File: src/rtl/ctrl_pkg.sv
// Shared decode definitions for the RV32 decode stage: opcodes, control-field
// encodings and the control bundle carried from D into EX.
package ctrl_pkg;

    localparam logic [6:0] OP_LOAD   = 7'b0000011;
    localparam logic [6:0] OP_STORE  = 7'b0100011;
    localparam logic [6:0] OP_R      = 7'b0110011;
    localparam logic [6:0] OP_BRANCH = 7'b1100011;
    localparam logic [6:0] OP_IMM    = 7'b0010011;
    localparam logic [6:0] OP_JAL    = 7'b1101111;
    localparam logic [6:0] OP_JALR   = 7'b1100111;
    localparam logic [6:0] OP_LUI    = 7'b0110111;
    localparam logic [6:0] OP_AUIPC  = 7'b0010111;

    localparam logic [6:0] F7_MULDIV = 7'b0000001;

    typedef enum logic [2:0] {
        IMM_I = 3'd0,
        IMM_S = 3'd1,
        IMM_B = 3'd2,
        IMM_J = 3'd3,
        IMM_U = 3'd4
    } imm_src_e;

    typedef enum logic [1:0] {
        SRCA_RS1  = 2'd0,
        SRCA_PC   = 2'd1,
        SRCA_ZERO = 2'd2
    } src_a_e;

    typedef enum logic [1:0] {
        RES_ALU = 2'd0,
        RES_MEM = 2'd1,
        RES_PC4 = 2'd2
    } result_src_e;

    typedef struct packed {
        logic        reg_write;
        imm_src_e    imm_src;
        src_a_e      alu_src_a;
        logic        alu_src_b;
        logic        mem_write;
        result_src_e result_src;
        logic        branch;
        logic [1:0]  alu_op;
        logic        jump;
        logic        jump_r;
        logic        mul_div;
    } ctrl_t;

    localparam ctrl_t CTRL_NOP = '0;

endpackage

File: src/rtl/ctrl_table.sv
// Combinational opcode/funct7 decoder producing the control bundle and an
// illegal-instruction flag; illegal encodings yield an all-zero bundle.
module ctrl_table
    import ctrl_pkg::*;
#(
    parameter bit ENABLE_M = 1'b1
) (
    input  logic                      valid,
    input  logic [6:0]                opcode,
    input  logic [6:0]                funct7,
    output logic [$bits(ctrl_t)-1:0]  ctrl,
    output logic                      illegal
);

    ctrl_t dec;
    logic  known;

    always_comb begin
        dec   = CTRL_NOP;
        known = 1'b1;
        case (opcode)
            OP_LOAD: begin
                dec.reg_write  = 1'b1;
                dec.alu_src_b  = 1'b1;
                dec.result_src = RES_MEM;
            end
            OP_STORE: begin
                dec.imm_src   = IMM_S;
                dec.alu_src_b = 1'b1;
                dec.mem_write = 1'b1;
            end
            OP_R: begin
                dec.reg_write = 1'b1;
                dec.alu_op    = 2'b10;
                if (funct7 == F7_MULDIV) begin
                    dec.mul_div = ENABLE_M;
                    known       = ENABLE_M;
                end
            end
            OP_BRANCH: begin
                dec.imm_src = IMM_B;
                dec.branch  = 1'b1;
                dec.alu_op  = 2'b01;
            end
            OP_IMM: begin
                dec.reg_write = 1'b1;
                dec.alu_src_b = 1'b1;
                dec.alu_op    = 2'b10;
            end
            OP_JAL: begin
                dec.reg_write  = 1'b1;
                dec.imm_src    = IMM_J;
                dec.result_src = RES_PC4;
                dec.alu_op     = 2'b01;
                dec.jump       = 1'b1;
            end
            OP_JALR: begin
                dec.reg_write  = 1'b1;
                dec.alu_src_b  = 1'b1;
                dec.result_src = RES_PC4;
                dec.alu_op     = 2'b10;
                dec.jump_r     = 1'b1;
            end
            OP_LUI: begin
                dec.reg_write = 1'b1;
                dec.imm_src   = IMM_U;
                dec.alu_src_a = SRCA_ZERO;
                dec.alu_src_b = 1'b1;
            end
            OP_AUIPC: begin
                dec.reg_write = 1'b1;
                dec.imm_src   = IMM_U;
                dec.alu_src_a = SRCA_PC;
                dec.alu_src_b = 1'b1;
            end
            default: known = 1'b0;
        endcase
    end

    assign illegal = valid && !known;
    assign ctrl    = illegal ? CTRL_NOP : dec;

endmodule

File: src/rtl/ctrl_decode_pipe.sv
// Decode control unit with ID/EX control register; back-pressures decode while
// a multi-cycle DIV/REM occupies EX.
module ctrl_decode_pipe
    import ctrl_pkg::*;
#(
    parameter bit          ENABLE_M    = 1'b1,
    parameter int unsigned DIV_LATENCY = 4
) (
    input  logic       clk,
    input  logic       rst_n,
    input  logic       ValidD,
    input  logic [6:0] opcode,
    input  logic [2:0] funct3,
    input  logic [6:0] funct7,
    input  logic       StallE,
    input  logic       FlushE,
    output logic       StallD,
    output logic       RegWriteE,
    output logic       MemWriteE,
    output logic       JumpE,
    output logic       JumpRE,
    output logic       BranchE,
    output logic       ALUSrcBE,
    output logic [1:0] ALUSrcAE,
    output logic [1:0] ResultSrcE,
    output logic [2:0] ImmSrcE,
    output logic [1:0] ALUopE,
    output logic [2:0] Funct3E,
    output logic       MulDivE,
    output logic       ValidE,
    output logic       IllegalE
);

    typedef enum logic {IDLE, BUSY} state_e;

    localparam logic [3:0] DIV_CNT_INIT = 4'(DIV_LATENCY - 1);

    logic [$bits(ctrl_t)-1:0] dec_bits;
    ctrl_t                    dec;
    ctrl_t                    ctrl_e;
    logic                     illegal;
    logic                     valid_e;
    logic                     illegal_e;
    logic [2:0]               funct3_e;
    logic                     load;
    logic                     div_start;
    state_e                   state, state_next;
    logic [3:0]               cnt, cnt_next;

    ctrl_table #(
        .ENABLE_M (ENABLE_M)
    ) u_table (
        .valid   (ValidD),
        .opcode  (opcode),
        .funct7  (funct7),
        .ctrl    (dec_bits),
        .illegal (illegal)
    );

    assign dec       = ctrl_t'(dec_bits);
    assign StallD    = (state == BUSY);
    assign load      = !(StallE || StallD);
    assign div_start = load && ValidD && dec.mul_div && funct3[2];

    // FlushE overrides the countdown so an aborted divide releases decode next cycle.
    always_comb begin
        state_next = state;
        cnt_next   = cnt;
        case (state)
            IDLE: begin
                if (div_start) begin
                    state_next = BUSY;
                    cnt_next   = DIV_CNT_INIT;
                end
            end
            BUSY: begin
                if (cnt == '0) begin
                    state_next = IDLE;
                end else begin
                    cnt_next = cnt - 4'd1;
                end
            end
            default: state_next = IDLE;
        endcase
        if (FlushE) begin
            state_next = IDLE;
            cnt_next   = '0;
        end
    end

    always_ff @(posedge clk) begin
        if (!rst_n) begin
            state <= IDLE;
            cnt   <= '0;
        end else begin
            state <= state_next;
            cnt   <= cnt_next;
        end
    end

    always_ff @(posedge clk) begin
        if (!rst_n || FlushE) begin
            ctrl_e    <= CTRL_NOP;
            valid_e   <= 1'b0;
            illegal_e <= 1'b0;
            funct3_e  <= '0;
        end else if (load) begin
            ctrl_e    <= ValidD ? dec : CTRL_NOP;
            valid_e   <= ValidD;
            illegal_e <= illegal;
            funct3_e  <= (ValidD && !illegal) ? funct3 : 3'b000;
        end
    end

    assign RegWriteE  = ctrl_e.reg_write;
    assign MemWriteE  = ctrl_e.mem_write;
    assign JumpE      = ctrl_e.jump;
    assign JumpRE     = ctrl_e.jump_r;
    assign BranchE    = ctrl_e.branch;
    assign ALUSrcBE   = ctrl_e.alu_src_b;
    assign ALUSrcAE   = ctrl_e.alu_src_a;
    assign ResultSrcE = ctrl_e.result_src;
    assign ImmSrcE    = ctrl_e.imm_src;
    assign ALUopE     = ctrl_e.alu_op;
    assign Funct3E    = funct3_e;
    assign MulDivE    = ctrl_e.mul_div;
    assign ValidE     = valid_e;
    assign IllegalE   = illegal_e;

endmodule

File: config.mk
export PLATFORM = ihp-sg13g2
export DESIGN_NAME = ctrl_decode_pipe
export DESIGN_NICKNAME = d
export VERILOG_FILES = /design/src/rtl/ctrl_pkg.sv /design/src/rtl/ctrl_table.sv /design/src/rtl/ctrl_decode_pipe.sv
export SDC_FILE = /design/constraint.sdc
export NUM_CORES = 1
export LEC_CHECK = 0
export BUFFER_PORTS_ARGS = -buffer_cell sg13g2_buf_2
export CAP_MARGIN = 0
export CELL_PAD_IN_SITES_DETAIL_PLACEMENT = 0
export CELL_PAD_IN_SITES_GLOBAL_PLACEMENT = 1
export CORE_ASPECT_RATIO = 0.75
export CORE_MARGIN = 35
export CORE_UTILIZATION = 37
export CTS_BUF_LIST = sg13g2_buf_8
export DETAILED_ROUTE_END_ITERATION = 16
export HOLD_SLACK_MARGIN = 0.03
export PLACE_DENSITY_LB_ADDON = 0.1
export SETUP_SLACK_MARGIN = 0.15
export SLEW_MARGIN = 30
export SYNTH_ARGS = -nofsm -noshare
export SYNTH_HDL_FRONTEND = slang
export SYNTH_SLANG_ARGS = --single-unit
export TNS_END_PERCENT = 5
File: constraint.sdc
create_clock -name clk -period 1.3 [get_ports clk]
set_input_delay 0.13 -clock clk [delete_from_list [all_inputs] [get_ports clk]]
set_output_delay 0.13 -clock clk [all_outputs]
set_load 0.05 [all_outputs]
==> results of run 1 <==
-- flip-flops by register name (all words and copies together), names as in the netlist --
| register | flops |
|---|---|
| StallD | 1 |
| ALUSrcAE | 2 |
| IllegalE | 1 |
| JumpRE | 1 |
| RegWriteE | 1 |
| BranchE | 1 |
| ALUopE | 1 |
| ImmSrcE | 3 |
| cnt | 4 |
| JumpE | 1 |
| ResultSrcE | 2 |
| ValidE | 1 |
| Funct3E | 3 |
| ALUSrcBE | 1 |
| MulDivE | 1 |
| MemWriteE | 1 |
-- layout make-up --
cell class	instances	share of cell area
tie	25	0.0589
clock inverter	3	0.00530
timing repair buffer	54	0.154
clock buffer	5	0.0383
sequential	25	0.397
inverter	7	0.0124
multi-input combinational	111	0.334
-- worst paths after layout --
kind	end	from	cells after the start	slack [ns]
worst max-delay path	ImmSrcE[0]	StallD	6	0.27
worst min-delay path	ValidE	ValidD	3	0.18
worst max register to register	ImmSrcE[0]	StallD	6	0.27
worst min register to register	Funct3E[2]	Funct3E[2]	2	0.30
-- through the flow --
step / setup slack (ns) / util / power [mW] / cell area, um2
detailed placement: 0.184 / 0.498 / 1.16 / 2950
global placement: 0.198 / 0.498 / 1.16 / 2950
CTS: 0.270 / 0.521 / 1.64 / 3080
finish: 0.266 / 0.521 / 1.63 / 3080
global route: 0.188 / 0.521 / 1.68 / 3080
floorplan: 0.234 / - / 1.11 / 2540
-- routing by layer --
| layer | routed length [um] | share of wire |
|---|---|---|
| Metal4 | 37 | 0.0063 |
| Metal3 | 2660 | 0.45 |
| Metal2 | 3160 | 0.54 |
| Metal5 | 0 | 0 |
-- cells in the final DEF (no fill, tap or decap), drive strengths merged, types with 2 or more instances in the layout --
master and count:
nand2b 3, nand2 15, buf 59, nor4 5, nand3b 3, inv 10
nand3 3, or2 3, and2 3, or4 2, o21ai 9, tiehi 25
a21oi 18, nor2 15, nor3 9, and3 2, a22oi 9, dfrbpq 25
nor2b 7
-- worst reg2reg max path: stages, from the launching register on --
cell	delay (ns)
sg13g2_dfrbpq_1	0.17
sg13g2_or2_1	0.19
sg13g2_buf_2	0.14
sg13g2_buf_2	0.12
sg13g2_nor2_1	0.11
sg13g2_a22oi_1	0.08
sg13g2_a21oi_1	0.09
-- report_power, final --
group          switching, mW  internal [mW]
Sequential           0.00108           1.05
Clock                  0.192          0.291
Combinational         0.0643         0.0383
Total                  0.257           1.37
-- cell families (layout without fill, tap and decap cells) --
family          count (synthesis)  after routing
compound gates                 38             38
buf+inv                        15             69
flops                          25             25
other cells                     1             25
simple gates                   73             73
==> results.cfg, run 1 <==
[die]
die-height_um = 139
num_rows = 17
initial_core_util = 0.400
design.core.area_um2 = 5920
dieArea_um2 = 22600
tapcell.inserted = 0
boundaryPins = 44
die_width_um = 162

[grt]
use_metal2 = 0.0793
grtUsagemetal3 = 0.0600
wire_length_of_the_first_global_routing_pass_um = 8550
global_route.usage.total = 0.0344
grt.overflow.total = 0
via_count_of_the_first_global_routing_pass = 1295
grt_antenna_before_repair = 0
global_route.usage.metal4 = 0
grt_start_max_net_pins = 9
grt-busiest-layer = Metal2

[min_path]
hold_class = input pin to flip-flop

[placed_design]
place.gp.congestion = 0.488
number_of_buffers_inserted_by_port_buffering = 43
post-dp-hpwl_um = 4950
dp.cells = 222

[critical_path]
cp.arrival_ns = 1.04
critPathMaxFanout = 8
worst_path_largest_cell_delay_ns = 0.19
worstSetupPathType = flip-flop to flip-flop
critical-path-top-cell-by-count = sg13g2_buf_2
critical_path.n_buffers_inverters = 2
crit_path_start_kind = flip-flop
end_kind = flip-flop
cpMaxStageDelayCell = sg13g2_or2_1
timing.critical_path.required_ns = 1.31
crit_path_cell_trace = or2_1 > buf_2 > buf_2 > nor2_1 > a22oi_1 > a21oi_1
cpLargestDelayFamily = simple AND/OR/NAND/NOR gates

[sta]
fmaxAchievable_mhz = 967
timing_worst_slew_pin_value_ns = 0.327
setup-violations-final = 0
final.setup.tns_ns = 0
final_worst_path_period_share = 0.796
timing.final.crit_period_ns = 1.03
final.setup_skew_ns = 0.00124
finalHoldViolCount = 0
unrepaired_setup_endpoints_after_global_routing = no
fanout_violations = 0
holdWs_ns = 0.177
final_max_slew_violation_count = 0
max-slew-margin-rel = 0.870

[drt]
dr_total_vias = 1252
drt_pre_antenna_iters = 4
finalWirelength_um = 5860
antenna_violating_nets_post_route = 0
drt_iter0_drc = 51
drc = 0
wl_per_instance_um = 25.5
via_per_inst = 5.44

[clock_network]
total_clock_buffers_created_by_cts = 5
cts_tree = done
cts_root_buffer = sg13g2_buf_8
clk_pin_slew_worst_paths_ns = 0.03
post_cts_resized = 0
clk_latency_ns = 0.14
postCtsSetupBuffers = 0
post_cts_hold_buffer_count = 0
tritoncts_num_sinks = 25
clockBufferDepth = 2
htree_num_levels = 2

[synthesis]
synth_seq_cells = 25
post_synth_xor_area_fraction = 0
post_synth_most_frequent_cells = sg13g2_dfrbpq_1, sg13g2_a21oi_1, sg13g2_nand2_1, sg13g2_nor2_1
synth.avg_cell_area_um2 = 15.6
synth-compound-area-share = 0.156
synth_mux_area_frac = 0
synthDistinctLibCells = 27
top_ff_cell_synth = sg13g2_dfrbpq_1
leading_cell_type_by_number_of_instances_after_synthesis = sg13g2_dfrbpq_1
synth_top_area_cell = sg13g2_dfrbpq_1
yosys.area.top_type_share = 0.517
combinational_family_with_the_most_area_after_synthesis = simple AND/OR/NAND/NOR gates
netlist_area_um2 = 2370
syn_inst = 152
yosys_warnings = 1
post_synth_and_or_nand_nor_area_fraction = 0.279
post_synth_main_area_contributors = sg13g2_dfrbpq_1, sg13g2_a21oi_1, sg13g2_nand2_1
yosysSeqAreaShare = 0.517

[finish]
diode_count = 0
post_route_cells_drive_above_1_share = 0.226
register_area_um2 = 1220
nNetsFinal = 251
finish.cell_count_without_fillers = 230
final.fill_count = 369
area_growth_syn_to_layout_pct = 30.2
multiInputGateArea_um2 = 1030

[pwr]
p_per_area_nw_per_um2 = 529
pleak_nw = 186
power.ir.vdd_worst_mv = 4.31

[job]
maxCapViolations = 0

[outcome]
outcome = finished clean
Note: power is estimated with default switching activity, not from simulation.
==> run 2: changes to the inputs <==
Clock period 1.3 ns to 1.05 ns, I/O delays scaled along.
==> run 2 against run 1 <==
Critical path type unchanged. Cell count is 3.5% higher. Core utilization grew 1.4 points. Largest cell class unchanged. Routed wire length grew 4.8%. Highest routed layer unchanged. Maximum frequency up 12%. Clock skew up 0.0011 ns. Total power rose by 25%. Sequential share of layout area shrank 1.0 points. Non-clock buffer count up 8. Hold slack lost 0.015 ns.
==> results.cfg, run 2 (synthesized netlist as in run 1, its figures left out) <==
[pwr]
seqPwrFrac = 0.636
power.share.switching = 0.162
pleak_nw = 183
power.ir.vdd_worst_mv = 7.10
share_of_power_burned_in_the_clock_network = 0.298
total_power_mw = 2.04
p_switching_mw = 0.331
pwr-share-comb = 0.066
cell_internal_pwr_mw = 1.71
p_per_area_nw_per_um2 = 643

[sta]
max-slew-margin-rel = 0.890
final_worst_path_period_share = 0.876
finalHoldViolCount = 0
final_max_slew_violation_count = 0
setup-violations-final = 0
fanout_violations = 0
fmaxAchievable_mhz = 1090
final.setup_skew_ns = 0.00239
timing.final.crit_period_ns = 0.920
unrepaired_setup_endpoints_after_global_routing = yes
final.setup.tns_ns = 0
timing_worst_slew_pin_value_ns = 0.275

[min_path]
hold_class = input pin to flip-flop

[die]
tapcell.inserted = 0
die-height_um = 139
boundaryPins = 44
die_width_um = 162
num_rows = 17
design.core.area_um2 = 5920
initial_core_util = 0.400
dieArea_um2 = 22600

[drt]
drt_iter0_drc = 89
antenna_violating_nets_post_route = 0
finalWirelength_um = 6140
routed-wl-metal3_um = 2630
wl_per_instance_um = 25.8
metal2_length_um = 3400
via_per_inst = 5.38
metal4WireLength_um = 105
drt_pre_antenna_iters = 4
dr_total_vias = 1280
drc = 0
top_layer = Metal4

[clock_network]
cts_tree = done
clk_pin_slew_worst_paths_ns = 0.03
htree_num_levels = 2
post_cts_hold_buffer_count = 0
cts_root_buffer = sg13g2_buf_8
clockBufferDepth = 2
clk_latency_ns = 0.15
tritoncts_num_sinks = 25
total_clock_buffers_created_by_cts = 5

[finish]
diode_count = 0
post_route_cells_drive_above_1_share = 0.248
final_util = 0.535
final.fill_count = 366
final_common_cell = sg13g2_buf_2
area_growth_syn_to_layout_pct = 33.8
finish.cell_count_without_fillers = 238
commonest_non_fill_non_tap_cells_in_the_layout = sg13g2_buf_2, sg13g2_tiehi, sg13g2_dfrbpq_1, sg13g2_a21oi_1, sg13g2_buf_1
nNetsFinal = 259
largest_register_ffs = 4
regMostFlops = cnt

[critical_path]
cp.arrival_ns = 0.94
worst_path_largest_cell_delay_ns = 0.25
crit_path_cell_trace = or2_2 > nor4_2 > a22oi_1 > nor2_1
timing.critical_path.required_ns = 1.07
worstSetupPathType = flip-flop to flip-flop
cpMaxStageDelayCell = sg13g2_nor4_2
crit_path_start_kind = flip-flop
cpLargestDelayFamily = simple AND/OR/NAND/NOR gates
critical_path.n_buffers_inverters = 0
end_kind = flip-flop
critPathMaxFanout = 6

[job]
maxCapViolations = 0

[grt]
via_count_of_the_first_global_routing_pass = 1278
wire_length_of_the_first_global_routing_pass_um = 8910
global_route.usage.total = 0.0363
grt_antenna_before_repair = 0
grt_start_max_net_pins = 9
grt.overflow.total = 0

[placed_design]
post-dp-hpwl_um = 5140
dp.cells = 228
number_of_buffers_inserted_by_port_buffering = 43
place.gp.congestion = 0.494

[outcome]
outcome = finished clean
==> run 2: path summary, 6_finish.rpt <==
kind / depth (start not counted) / slack, ns / startpoint / to
max: 4 / 0.13 / StallD / ALUSrcAE[0]
min: 3 / 0.16 / ValidD / ValidE
max reg2reg: 4 / 0.13 / StallD / ALUSrcAE[0]
min reg2reg: 2 / 0.30 / MulDivE / MulDivE
==> run 2: metal layers <==
| layer | GRT usage | vias up |
|---|---|---|
| Metal5 | 0 | - |
| Metal4 | 0 | 0 |
| Metal3 | 0.0592 | 25 |
| Metal2 | 0.0889 | 554 |
| Metal1 | - | 701 |
==> run 2: metrics by stage <==
stage          area, um2  hold WS, ns  worst slack [ns]
2_1_floorplan       2560        0.211             0.114
3_3_place_gp        3010        0.284           0.00697
3_5_place_dp        3010        0.290           0.00457
4_1_cts             3170        0.155             0.143
5_1_grt             3170        0.169            0.0734
6_report            3170        0.162             0.130
==> run 2: worst min-delay path: stages <==
cell and delay, ns:
sg13g2_buf_2 0.07, sg13g2_nand2_1 0.04, sg13g2_a21oi_1 0.05
==> run 2: layout make-up <==
type / count / area, um2 / area share
tie cells: 25 / 181 / 0.0573
repair buffers: 62 / 533 / 0.168
inverters: 7 / 38.1 / 0.0120
clock buffers: 5 / 118 / 0.0372
clock inverters: 3 / 16.3 / 0.00515
multi-input cells: 111 / 1050 / 0.333
flip-flops and latches: 25 / 1230 / 0.387
==> run 2: repair_timing <==
action	in CTS	in global routing
endpoints found under the hold margin	0	0
pin swaps	1	1
setup endpoints to repair	15	17
setup buffers	2	0
resized for setup	3	0
==> run 2: power groups by stage <==
stage          clock network (mW)  logic, mW  registers (mW)
4_1_cts                     0.624      0.134            1.30
2_1_floorplan                   0     0.0658            1.31
5_1_grt                     0.668      0.149            1.29
3_3_place_gp                    0      0.128            1.31
6_report                    0.606      0.135            1.30
3_5_place_dp                    0      0.130            1.31
==> run 3: changes to the inputs <==
Settings changed: REMOVE_ABC_BUFFERS set to 1.
==> run 3 against run 2 <==
Cell count grew 0.84%. Count of clock-buffer cells in the layout is the same. Non-clock buffer count grew 2. Via count grew 1.9%. Hold slack gained 0.012 ns. Combinational power grew 11%. Sequential share of layout area shrank 1.1 points. Total power grew 0.82%.
==> results.cfg, run 3 (synthesized netlist as in run 1, its figures left out) <==
[outcome]
outcome = finished clean

[die]
die_width_um = 162
num_rows = 17
dieArea_um2 = 22600
initial_core_util = 0.400
design.core.area_um2 = 5920
die-height_um = 139
tapcell.inserted = 0
boundaryPins = 44

[drt]
drt_iter0_drc = 109
drt_pre_antenna_iters = 4
via_per_inst = 5.43
drc = 0
dr_total_vias = 1304
wl_per_instance_um = 25.5
finalWirelength_um = 6130
antenna_violating_nets_post_route = 0

[clock_network]
cts_tree = done
total_clock_buffers_created_by_cts = 5
cts_root_buffer = sg13g2_buf_8
clk_latency_ns = 0.15
tritoncts_num_sinks = 25
htree_num_levels = 2
clk_pin_slew_worst_paths_ns = 0.03
clockBufferDepth = 2

[pwr]
p_per_area_nw_per_um2 = 630
pleak_nw = 179
power.ir.vdd_worst_mv = 4.36

[sta]
max-slew-margin-rel = 0.906
final.setup_skew_ns = 0.00157
final.setup.tns_ns = 0
timing_worst_slew_pin_value_ns = 0.235
setup_ws_final_ns = 0.150
final_worst_path_period_share = 0.857
timing.final.crit_period_ns = 0.900
final_max_slew_violation_count = 0
fmaxAchievable_mhz = 1110
finalHoldViolCount = 0
setup-violations-final = 0
unrepaired_setup_endpoints_after_global_routing = yes
fanout_violations = 0

[finish]
final.fill_count = 349
largest_register_ffs = 4
final_util = 0.550
post_route_cells_drive_above_1_share = 0.292
commonest_non_fill_non_tap_cells_in_the_layout = sg13g2_buf_2, sg13g2_tiehi, sg13g2_dfrbpq_1, sg13g2_a21oi_1, sg13g2_nand2_1
regMostFlops = cnt
multiInputGateArea_um2 = 1070
area_growth_syn_to_layout_pct = 37.6
register_area_um2 = 1230
nNetsFinal = 261
final_common_cell = sg13g2_buf_2
diode_count = 0

[min_path]
min_from = ValidD
hold_class = input pin to flip-flop

[critical_path]
critPathMaxFanout = 4
worst_path_largest_cell_delay_ns = 0.19
worstSetupPathType = flip-flop to flip-flop
timing.critical_path.required_ns = 1.07
end_kind = flip-flop
cp.arrival_ns = 0.92
regToRegStartpoint = StallD
worstSetupStartpoint = StallD
crit_path_start_kind = flip-flop
crit_path_cell_trace = or2_2 > buf_8 > nor2_2 > buf_2 > o21ai_1 > a21oi_1
cpMaxStageDelayCell = sg13g2_dfrbpq_2

[placed_design]
place.gp.congestion = 0.511
place_ws_ns = 0.0194
number_of_buffers_inserted_by_port_buffering = 43
post-dp-hpwl_um = 5100

[grt]
grt_start_max_net_pins = 9
grt_antenna_before_repair = 0
via_count_of_the_first_global_routing_pass = 1414
grt.overflow.total = 0
global_route.usage.total = 0.0368
wire_length_of_the_first_global_routing_pass_um = 9140

[job]
maxCapViolations = 0
## run 3: cell count changes in the layout (fill, tap and decap cells not counted), sizes merged
cell / previous run / this run
buf: 67 / 69
## run 3: worst paths after layout
| kind | slack [ns] | end | cells after the start |
|---|---|---|---|
| setup / recovery | 0.15 | RegWriteE | 6 |
| hold / removal | 0.17 | ValidE | 3 |
| setup reg to reg | 0.15 | RegWriteE | 6 |
| hold reg to reg | 0.29 | MulDivE | 2 |
## run 3: power by group
part	switching, mW	total (mW)	internal, mW
clock	0.248	0.609	0.360
combinational	0.0872	0.150	0.0629
sequential	0.00137	1.30	1.29
total	0.337	2.05	1.72
## run 3: worst max-delay path, delay by kind of cell, from the launching register on
family / cells / cell delay [ns]
flip-flops: 1 / 0.19
buffers and inverters: 2 / 0.19
AO/OA/AOI/OAI: 2 / 0.15
AND/OR/NAND/NOR: 2 / 0.24
## run 3: cell type report
type	count	share of cell area
Multi-Input combinational cell	111	0.329
Tie cell	25	0.0557
Inverter	7	0.0117
Timing Repair Buffer	64	0.187
Clock buffer	5	0.0362
Sequential cell	25	0.376
Clock inverter	3	0.00501
## run 3: layer usage
layer   track usage  vias to the layer above  routed length (um)
Metal3       0.0668                       20                2980
Metal1            -                      704                   -
Metal2       0.0814                      580                3090
Metal5            0                        -                   0
Metal4            0                        0                  58
## run 3: what timing repair did
action	CTS	global route
endpoints found under the hold margin	0	0
hold buffers	0	0
endpoints found under the setup margin	8	21
resized for setup	4	16
setup buffers	0	1
pin swaps	0	6
## run 3: metrics by stage
step	std cells	power (mW)	hold slack, ns	instance area, um2
2_1_floorplan	168	1.37	0.211	2470
3_3_place_gp	231	1.44	0.283	3020
3_5_place_dp	231	1.44	0.289	3020
4_1_cts	239	2.06	0.174	3170
5_1_grt	240	2.12	0.190	3260
6_report	240	2.05	0.174	3260
